==> src/rtl/i2c_bridge_pkg.sv <==
// -----------------------------------------------------------------------------
// i2c_bridge_pkg
// Shared definitions for the I2C register bridge:
//   - bridge_state_e     : bus-access state encoding (IDLE, WRITE, READ)
//   - TIMEOUT_CYCLES_DEF : default bus_ack wait budget in clk cycles
//   - DEFAULT_RDATA_DEF  : default read data returned when a read times out
//   - sat_add8()         : saturating add used by the error counter
// -----------------------------------------------------------------------------
package i2c_bridge_pkg;

  typedef enum logic [1:0] {
    IDLE  = 2'd0,
    WRITE = 2'd1,
    READ  = 2'd2
  } bridge_state_e;

  localparam int          TIMEOUT_CYCLES_DEF = 255;
  localparam logic [15:0] DEFAULT_RDATA_DEF  = 16'hDEAD;

  // Adds 0..3 to an 8-bit count, sticking at 8'hFF instead of wrapping.
  function automatic logic [7:0] sat_add8(input logic [7:0] value,
                                          input logic [1:0] inc);
    logic [8:0] sum;
    sum = {1'b0, value} + {7'd0, inc};
    return sum[8] ? 8'hFF : sum[7:0];
  endfunction

endpackage

==> src/rtl/i2c_bus_timeout.sv <==
// -----------------------------------------------------------------------------
// i2c_bus_timeout
// Cycle counter bounding one bus access. Reused by the write and read paths.
// Ports:
//   clk, reset : clock and asynchronous active-high reset
//   load       : clears the count (asserted on the edge that starts an access)
//   run        : access still waiting this cycle (bus_req high, no bus_ack)
//   expired    : count has reached TIMEOUT_CYCLES-1; the caller qualifies it
//                with bus_req, so the access lasts exactly TIMEOUT_CYCLES cycles
// -----------------------------------------------------------------------------
module i2c_bus_timeout
  import i2c_bridge_pkg::*;
#(
  parameter int TIMEOUT_CYCLES = TIMEOUT_CYCLES_DEF
) (
  input  logic clk,
  input  logic reset,
  input  logic load,
  input  logic run,
  output logic expired
);

  localparam int CNT_W = (TIMEOUT_CYCLES > 1) ? $clog2(TIMEOUT_CYCLES) : 1;
  localparam logic [CNT_W-1:0] LAST = CNT_W'(TIMEOUT_CYCLES - 1);

  logic [CNT_W-1:0] count;

  // The count holds at LAST so it can never wrap back into the live range.
  always_ff @(posedge clk or posedge reset) begin
    if (reset) begin
      count <= '0;
    end else if (load) begin
      count <= '0;
    end else if (run && !expired) begin
      count <= count + CNT_W'(1);
    end
  end

  assign expired = (count == LAST);

endmodule

==> src/rtl/i2c_reg_bridge.sv <==
// -----------------------------------------------------------------------------
// i2c_reg_bridge
// Turns the I2C slave's register interface into a request/acknowledge register
// bus. Writes go through a 1-deep buffer; reads are prefetched for the slave's
// current register address so slv_datai is already stable when sampled.
// Every bus access is bounded by a timeout; timeouts and dropped writes are
// counted in a saturating error counter.
// Ports:
//   clk, reset    : clock, asynchronous active-high reset
//   slv_we        : one-cycle write strobe from the slave
//   slv_datao     : write data from the slave (valid with slv_we)
//   slv_reg_addr  : current register address from the slave
//   slv_done      : end-of-transaction pulse; forces a refetch
//   slv_datai     : registered read data to the slave
//   bus_req       : request, held until bus_ack or timeout
//   bus_wr        : 1 = write, 0 = read (stable while bus_req)
//   bus_addr      : access address (stable while bus_req)
//   bus_wdata     : write data (stable while bus_req)
//   bus_ack       : one-cycle completion from the target
//   bus_rdata     : read data, valid with bus_ack on a read
//   err_count     : saturating count of timeouts plus dropped writes
//   wr_overflow   : sticky flag, a write was dropped
// -----------------------------------------------------------------------------
module i2c_reg_bridge
  import i2c_bridge_pkg::*;
#(
  parameter int                    ADDR_WIDTH     = 8,
  parameter int                    DATA_WIDTH     = 16,
  parameter int                    TIMEOUT_CYCLES = TIMEOUT_CYCLES_DEF,
  parameter logic [DATA_WIDTH-1:0] DEFAULT_RDATA  = DATA_WIDTH'(DEFAULT_RDATA_DEF)
) (
  input  logic                  clk,
  input  logic                  reset,
  input  logic                  slv_we,
  input  logic [DATA_WIDTH-1:0] slv_datao,
  input  logic [ADDR_WIDTH-1:0] slv_reg_addr,
  input  logic                  slv_done,
  output logic [DATA_WIDTH-1:0] slv_datai,
  output logic                  bus_req,
  output logic                  bus_wr,
  output logic [ADDR_WIDTH-1:0] bus_addr,
  output logic [DATA_WIDTH-1:0] bus_wdata,
  input  logic                  bus_ack,
  input  logic [DATA_WIDTH-1:0] bus_rdata,
  output logic [7:0]            err_count,
  output logic                  wr_overflow
);

  bridge_state_e         state;

  // Write buffer: wbuf_full stays set while its write is on the bus and is
  // released only when that write acks or times out.
  logic                  wbuf_full;
  logic [ADDR_WIDTH-1:0] wbuf_addr;
  logic [DATA_WIDTH-1:0] wbuf_data;

  // Address of the last prefetch, i.e. what slv_datai currently holds.
  logic                  tag_valid;
  logic [ADDR_WIDTH-1:0] tag;

  logic                  expired;
  logic                  acked;
  logic                  timed_out;
  logic                  finish;
  logic                  wbuf_free;
  logic                  overflow;
  logic                  wbuf_take;
  logic                  wbuf_full_nx;
  logic [ADDR_WIDTH-1:0] wbuf_addr_nx;
  logic [DATA_WIDTH-1:0] wbuf_data_nx;
  logic                  prefetch_need;
  logic                  launch;
  logic [1:0]            err_inc;

  // NOTE: every signal in this block is assigned on every path, so no latch is inferred.
  always_comb begin
    acked         = bus_req & bus_ack;
    // An ack in the expiry cycle wins: that access completes without error.
    timed_out     = bus_req & ~bus_ack & expired;
    finish        = acked | timed_out;
    // A write finishing this cycle frees the buffer for a same-cycle slv_we.
    wbuf_free     = (state == WRITE) & finish;
    overflow      = slv_we & wbuf_full & ~wbuf_free;
    wbuf_take     = slv_we & ~overflow;
    wbuf_full_nx  = wbuf_take | (wbuf_full & ~wbuf_free);
    wbuf_addr_nx  = wbuf_take ? slv_reg_addr : wbuf_addr;
    wbuf_data_nx  = wbuf_take ? slv_datao    : wbuf_data;
    prefetch_need = ~tag_valid | (tag != slv_reg_addr);
    // Using the post-capture buffer lets a strobe seen in IDLE reach the bus
    // on the very next cycle.
    launch        = (state == IDLE) & (wbuf_full_nx | prefetch_need);
    err_inc       = {1'b0, timed_out} + {1'b0, overflow};
  end

  i2c_bus_timeout #(
    .TIMEOUT_CYCLES(TIMEOUT_CYCLES)
  ) u_timeout (
    .clk     (clk),
    .reset   (reset),
    .load    (launch),
    .run     (bus_req & ~bus_ack),
    .expired (expired)
  );

  // NOTE: non-blocking assignments throughout; the slv_done clear sits last so it overrides a same-cycle read completion.
  always_ff @(posedge clk or posedge reset) begin
    if (reset) begin
      state       <= IDLE;
      slv_datai   <= '0;
      bus_req     <= 1'b0;
      bus_wr      <= 1'b0;
      bus_addr    <= '0;
      bus_wdata   <= '0;
      err_count   <= '0;
      wr_overflow <= 1'b0;
      wbuf_full   <= 1'b0;
      wbuf_addr   <= '0;
      wbuf_data   <= '0;
      tag_valid   <= 1'b0;
      tag         <= '0;
    end else begin
      wbuf_full <= wbuf_full_nx;
      wbuf_addr <= wbuf_addr_nx;
      wbuf_data <= wbuf_data_nx;
      err_count <= sat_add8(err_count, err_inc);
      if (overflow) begin
        wr_overflow <= 1'b1;
      end

      case (state)
        IDLE: begin
          if (wbuf_full_nx) begin
            state     <= WRITE;
            bus_req   <= 1'b1;
            bus_wr    <= 1'b1;
            bus_addr  <= wbuf_addr_nx;
            bus_wdata <= wbuf_data_nx;
          end else if (prefetch_need) begin
            state    <= READ;
            bus_req  <= 1'b1;
            bus_wr   <= 1'b0;
            bus_addr <= slv_reg_addr;
          end
        end

        WRITE: begin
          if (finish) begin
            state   <= IDLE;
            bus_req <= 1'b0;
            // The prefetched copy of this register is now stale.
            if (tag == bus_addr) begin
              tag_valid <= 1'b0;
            end
          end
        end

        READ: begin
          if (finish) begin
            state     <= IDLE;
            bus_req   <= 1'b0;
            slv_datai <= acked ? bus_rdata : DEFAULT_RDATA;
            tag       <= bus_addr;
            tag_valid <= 1'b1;
          end
        end

        default: begin
          state   <= IDLE;
          bus_req <= 1'b0;
        end
      endcase

      if (slv_done) begin
        tag_valid <= 1'b0;
      end
    end
  end

endmodule

==> config.mk <==
export PLATFORM = ihp-sg13g2
export DESIGN_NAME = i2c_reg_bridge
export DESIGN_NICKNAME = d
export VERILOG_FILES = /design/src/rtl/i2c_bridge_pkg.sv /design/src/rtl/i2c_bus_timeout.sv /design/src/rtl/i2c_reg_bridge.sv
export SDC_FILE = /design/constraint.sdc
export NUM_CORES = 1
export LEC_CHECK = 0
export ABC_CLOCK_PERIOD_IN_PS = 6550
export BUFFER_PORTS_ARGS = -buffer_cell sg13g2_buf_4
export CORE_MARGIN = 17
export CORE_UTILIZATION = 40
export CTS_CLUSTER_SIZE = 7
export DETAILED_ROUTE_END_ITERATION = 10
export REMOVE_ABC_BUFFERS = 1
export SYNTH_ARGS = -nofsm -noshare
export SYNTH_HDL_FRONTEND = slang
export SYNTH_SLANG_ARGS = --single-unit
export TNS_END_PERCENT = 5
==> constraint.sdc <==
create_clock -name clk -period 6.55 [get_ports clk]
set_clock_uncertainty 0.1 [all_clocks]
set_input_delay 0.655 -clock clk [delete_from_list [all_inputs] [get_ports clk]]
set_output_delay 0.655 -clock clk [all_outputs]
set_load 0.01 [all_outputs]
### Yosys cells after proc, flatten, opt, wreduce, memory -nomap -nowiden

Cells that the tools add are included.

| operators by class | value |
|---|---|
| add/sub/neg operators | 3 |
| equality and inequality tests | 10 |
| muxes and demuxes | 23 |
| bitwise operators | 17 |
| reductions and logical operators | 12 |

Operators by type and width:

| kind | number |
|---|---|
| $mux W8 | 6 |
| $mux W16 | 2 |
| $add A8 B2 Y9 | 1 |
| $and A1 B1 Y1 | 9 |
| $mux W1 | 9 |
| $ne A3 B3 Y1 const B | 3 |
| $add A8 B1 Y8 const B | 1 |
| $eq A8 B8 Y1 | 1 |
| $eq A8 B8 Y1 const B | 1 |
| $ne A8 B8 Y1 | 1 |
| $reduce_and A2 Y1 | 4 |
| $mux W2 | 3 |
| $not A1 Y1 | 4 |
| $or A1 B1 Y1 | 4 |
| $pmux W1 S2 | 2 |
| $pmux W2 S2 | 1 |
| $reduce_and A4 Y1 | 1 |
| $reduce_bool A2 Y1 | 2 |
| $ne A3 B2 Y1 const B | 1 |
| $reduce_bool A3 Y1 | 1 |
| $add A1 B1 Y2 | 1 |
| $eq A2 B1 Y1 const B | 1 |
| $eq A2 B2 Y1 const B | 1 |
| $logic_not A2 Y1 | 1 |
| 4 further kinds | 4 |

| storage, ports and cells | value |
|---|---|
| register bits after elaboration | 95 |
| input port bits | 45 |
| output and inout port bits | 51 |
| logic and storage cells | 79 |

### Depth between registers and ports, before layout

| logic depth | value |
|---|---|
| depth after elaboration | 13 |
| mapped depth | 9 |
| depth with buffers taken out | 5 |

### By module

From an unflattened synthesis, not the netlist that was laid out.

| unflattened totals | value |
|---|---|
| cell total of the unflattened synthesis | 342 |
| area, all modules | 7556.3 µm² |

By module, submodules not included:

| module | times used | cells an instance | area each (µm²) | seq. area each (µm²) |
|---|---|---|---|---|
| i2c_reg_bridge | 1 | 299 | 6821.5 | 4262.0 |
| i2c_bus_timeout | 1 | 43 | 734.8 | 391.9 |

### Least setup slack after synthesis

No wires, ideal clock.

| timing | value |
|---|---|
| path type | input port to flip-flop |
| from | input slv_we |
| to | register bus_addr[0] |
| setup time | 122 ps |
| arrival time | 1485 ps |
| required time | 6328 ps |
| setup slack | 4842 ps |
| stages on the path | 8 |
| buffers on the path | 4 |
| cells stage by stage | buf_2 -> inv_1 -> a21o_1 -> buf_1 -> a21oi_1 -> buf_4 -> buf_8 -> mux2_1 |

| on the way | value |
|---|---|
| cells in the longest elaborated chain, start to end | 7 |
| elaborated cells on any way between the ends | 9 |
| those cells by class | mux (2); bitwise (5); reduce/logical (2) |

RTL lines:

| item | RTL line | source |
|---|---|---|
| from (decl) | i2c_reg_bridge.sv:34 | `input logic slv_we,` |
| $and A1 B1 Y1 (2 in a row) | i2c_reg_bridge.sv:83 | `overflow = slv_we & wbuf_full & ~wbuf_free;` |
| $not A1 Y1 | i2c_reg_bridge.sv:84 | `wbuf_take = slv_we & ~overflow;` |
| $and A1 B1 Y1 (*) | i2c_reg_bridge.sv:84 |  |
| $or A1 B1 Y1 | i2c_reg_bridge.sv:85 | `wbuf_full_nx = wbuf_take \| (wbuf_full & ~wbuf_free);` |
| $reduce_bool A2 Y1 (no source line) | - |  |
| $reduce_and A2 Y1 (no source line) | - |  |
| to (signal assigned) | i2c_reg_bridge.sv:136 | `bus_addr <= wbuf_addr_nx;` |
| to (signal assigned) | i2c_reg_bridge.sv:142 | `bus_addr <= slv_reg_addr;` |
| to (decl) | i2c_reg_bridge.sv:41 | `output logic [ADDR_WIDTH-1:0] bus_addr,` |

Mark *: on every way between the ends. The rest lies on a longest branch, timed or not.
A chain may end at the register's enable or synchronous reset.

### Worst setup path after layout

| timing | value |
|---|---|
| from | register u_timeout.count[1] |
| to | register wbuf_addr[6] |

| on the way | value |
|---|---|
| cells in the longest elaborated chain, start to end | 9 |

RTL lines:

| item | RTL line | source |
|---|---|---|
| from (decl) | i2c_bus_timeout.sv:26 | `logic [CNT_W-1:0] count;` |
| from (signal assigned) | i2c_bus_timeout.sv:35 | `count <= count + CNT_W'(1);` |
| $eq A8 B8 Y1 | i2c_bus_timeout.sv:39 | `assign expired = (count == LAST);` |
| $and A1 B1 Y1 | i2c_reg_bridge.sv:79 | `timed_out = bus_req & ~bus_ack & expired;` |
| $or A1 B1 Y1 | i2c_reg_bridge.sv:80 | `finish = acked \| timed_out;` |
| $and A1 B1 Y1 | i2c_reg_bridge.sv:82 | `wbuf_free = (state == WRITE) & finish;` |
| $not A1 Y1 | i2c_reg_bridge.sv:83 |  |
| $and A1 B1 Y1 | i2c_reg_bridge.sv:83 |  |
| $not A1 Y1 | i2c_reg_bridge.sv:84 |  |
| $and A1 B1 Y1 | i2c_reg_bridge.sv:84 |  |
| $mux W8 | i2c_reg_bridge.sv:86 | `wbuf_addr_nx = wbuf_take ? slv_reg_addr : wbuf_addr;` |
| to (signal assigned) | i2c_reg_bridge.sv:123 | `wbuf_addr <= wbuf_addr_nx;` |
| to (decl) | i2c_reg_bridge.sv:54 | `logic [ADDR_WIDTH-1:0] wbuf_addr;` |

No other way between the ends.

==> metrics.md <==
| Metric | Value |
|---|---|
| Worst R2R Path Depth | 7 |
| Starting Density | 41.54% |
| Critical Path AT | about 2 ns |
| Final period util | 29.63% |
| Hold-fix buffers, CTS | 0 |
| Slew Limit Headroom | roughly 80% |
| Hold Path Class | reg2reg |
| Initial DRC Count | 210 |
| Crit path buffers/inverters | 2 |
| CTS tree | done |
| Routed via count | about 3.5k |
| Post-CTS setup repair buffer count | 0 |
| Share of post-route cells with drive strength above 1 | 20.48% |
| TAP cells | 0 |
| Worst-Margin Slew | ~0.44 ns |
| RR Startpoint | u_timeout.count[1] |
| IO Pins | 96 |
| CTS H-tree lvls | 4 |
| Row count | 37 |
| WP data required | between 6 and 7 ns |
| Master of the slowest instance on the critical path | nand3_1 |
| DR WL Metal4 | around 140 µm |
| DRC | 0 |
| Area Growth Syn to Fin | 24.38% |
| R2R Setup Slk | 4.61 ns |
| DIE AREA | approximately 32000 µm² |
| Outcome | finished with violations |
| CP max FO | 8 |
| Placed cells | around 570 |
| Finished Layout Cells | between 500 and 600 |
| Count of final setup violators | 0 |
| Hold WS | 0.1911 ns |
| Largest net degree at the start of global routing | 17 |
| WL Metal2 | approximately 8000 µm |
| Sink Count | 95 |
| Initial antenna violation count | 0 |
| Post-synthesis cell count | between 400 and 500 |
| Most frequent cells in the layout | dfrbpq_1 (95), buf_4 (95), inv_1 (74) |
| Max IR drop VDD | 2562 µV |
| Worst setup startpoint | u_timeout.count[1] |
| Top_reg_cell synth | dfrbpq_1 |
| GRT Resource Usage Total | roughly 6.6% |
| Post-synthesis cell type count | 33 |
| DRT Pass-1 Iters | 4 |
| Failing checks | max-fanout violations |
| Critical path, cell by cell | and4_2 -> nand3_1 -> a21oi_2 -> nand2_1 -> buf_1 -> buf_1 -> mux2_1 |
| Post-Route WL | about 16000 µm |
| Worst Hold Path EP | slv_datai[7] |
| # diodes | 0 |
| Vias in the first global route | between 3k and 4k |
| GP Congestion | ~0.52 |
| Routed length on Metal3 | about 7500 µm |
| Sequential share of the synthesized area | 55.63% |
| YS warnings | 1 |
| Fmax | a little over 500 MHz |
| Endpoints failing hold | 0 |
| Max-fanout violation count | 1 |
| Cell chosen for the clock root | buf_8 |
| NumNets Final | approximately 630 |
| First-pass GRT wire length | between 20000 and 25000 µm |
| #FFs+latches synth | 95 |
| CP most frequent cell | buf_1 |
| RSZ-0062 raised after global routing | no |
| Clock tree buffer depth | 2 |
| Cell area after synthesis | 8366 µm² |
| CP Class | reg2reg |
| Hold Path Stages | 2 |
| WL/cell | roughly 26 µm |
| Vias per cell | roughly 6.0 |
| Final ANT Viol Nets | 0 |
| Worst setup SP type | flop |
| Post-CTS Resized | 0 |
| Chip Height | 178.6 µm |
| Pwr dens | approximately 230 nW/µm² |
| Max_cap viols | 0 |
| Core Util, Final | approximately half |
| Crit path capture type | flop |
| Total negative slack | 0 ns |
| Reg-to-Reg End | wbuf_addr[6] |
| Clock Latency Late Sink | 0.29 ns |
| Filler instances | approximately 1.1k |
| Fin crit period | 1.941 ns |
| Chip Width | about 180 µm |
| Core Box Area | 20140 µm² |
| Syn Area/Cell | 18.07 µm² |
| Port Buffers | between 90 and 100 |
| Total grt overflow | 0 |
| Dpl hpwl | 12150 µm |
| Total CTS buffers | 17 |
| Fin. max-slew vios | 0 |
| Delay-heaviest family, CP | simple AND/OR/NAND/NOR gates |
| Lkg Pwr | 0.6849 µW |
| Worst stage delay on the critical path | around 0.24 ns |
| Clock transition at the registers of the reported paths | 0.03 ns |
| Min-delay src | slv_datai[7] |
## layout make-up
cell class | instances | area, µm² | area share [%]
repair buffers | 136 | 1677 | 16.11
clock inverters | 1 | 5.443 | 0.05231
flip-flops and latches | 95 | 4654 | 44.73
multi-input cells | 264 | 2923 | 28.09
inverters | 73 | 397.4 | 3.819
clock buffers | 17 | 749.3 | 7.201
## through the flow
step / area (µm²) / power [µW] / setup slack, ns
global route: 10410 / 2509 / 4.440
floorplan: 7974 / 1559 / 3.949
detailed placement: 9651 / 1872 / 4.474
finish: 10410 / 2398 / 4.609
CTS: 10410 / 2414 / 4.595
global placement: 9651 / 1852 / 4.508
## per-layer routing
metal	vias to the layer above	global-route usage (%)	part of all wire (%)
Metal5	-	0	0
Metal4	0	0	0.93
Metal3	49	11.43	49
Metal2	1573	15.40	50
Metal1	1871	-	-
## Yosys cell counts, types with 2 or more instances
library cell / count / share of area [%]
xnor2_1: 17 / 2.9
a221oi_1: 3 / 0.52
o21ai_1: 46 / 5.0
mux2_1: 35 / 7.6
buf_1: 11 / 0.95
nand3_1: 10 / 1.1
and2_1: 3 / 0.33
xor2_1: 6 / 1.0
buf_4: 8 / 1.4
nor2_1: 30 / 2.6
nand2b_1: 4 / 0.43
a21o_1: 3 / 0.46
nor4_1: 8 / 1.0
buf_8: 6 / 1.7
nand2_1: 21 / 1.8
mux2_2: 3 / 0.72
nor3_1: 3 / 0.33
a21oi_1: 22 / 2.4
nor2b_1: 3 / 0.33
inv_1: 73 / 4.8
nand4_1: 9 / 1.2
a22oi_1: 28 / 3.6
and3_1: 2 / 0.30
dfrbpq_1: 95 / 56
buf_2: 6 / 0.65
## report_power, final
part	switching [µW]	internal (µW)
sequential	108	1110
clock	170	366
combinational	301	339
## flip-flops by register name, summed over array words and instances, names as in the netlist, 2 cells and up
name / flops
slv_datai: 16
err_count: 8
state: 2
bus_wdata: 16
bus_addr: 8
tag: 8
u_timeout.count: 8
wbuf_addr: 8
wbuf_data: 16
## worst reg2reg max path: stages (launching register included)
cell      delay [ns]
dfrbpq_1        0.23
and4_2          0.20
nand3_1         0.24
a21oi_2         0.22
nand2_1         0.24
buf_1           0.21
buf_1           0.21
mux2_1          0.18
## kinds of logic after synthesis
family | Yosys count | synth area share (%)
and+or+nand+nor | 100 | 10.48
muxes | 38 | 8.307
AOI/OAI and AO/OA | 103 | 12.16
buffers and inverters | 104 | 9.435
xor gates and xnor gates | 23 | 3.991
DFF | 95 | 55.63
## how the worst max path moves through the flow
stage	to	slack [ns]	depth (start not counted)
6_report	wbuf_addr[6]	4.61	7
2_1_floorplan	bus_addr[0]	3.95	1
3_5_place_dp	bus_addr[4]	4.47	7
4_1_cts	wbuf_addr[2]	4.59	7
5_1_grt	wbuf_addr[2]	4.44	7
3_3_place_gp	wbuf_addr[2]	4.51	7
Note: power is estimated with default switching activity, not from simulation.
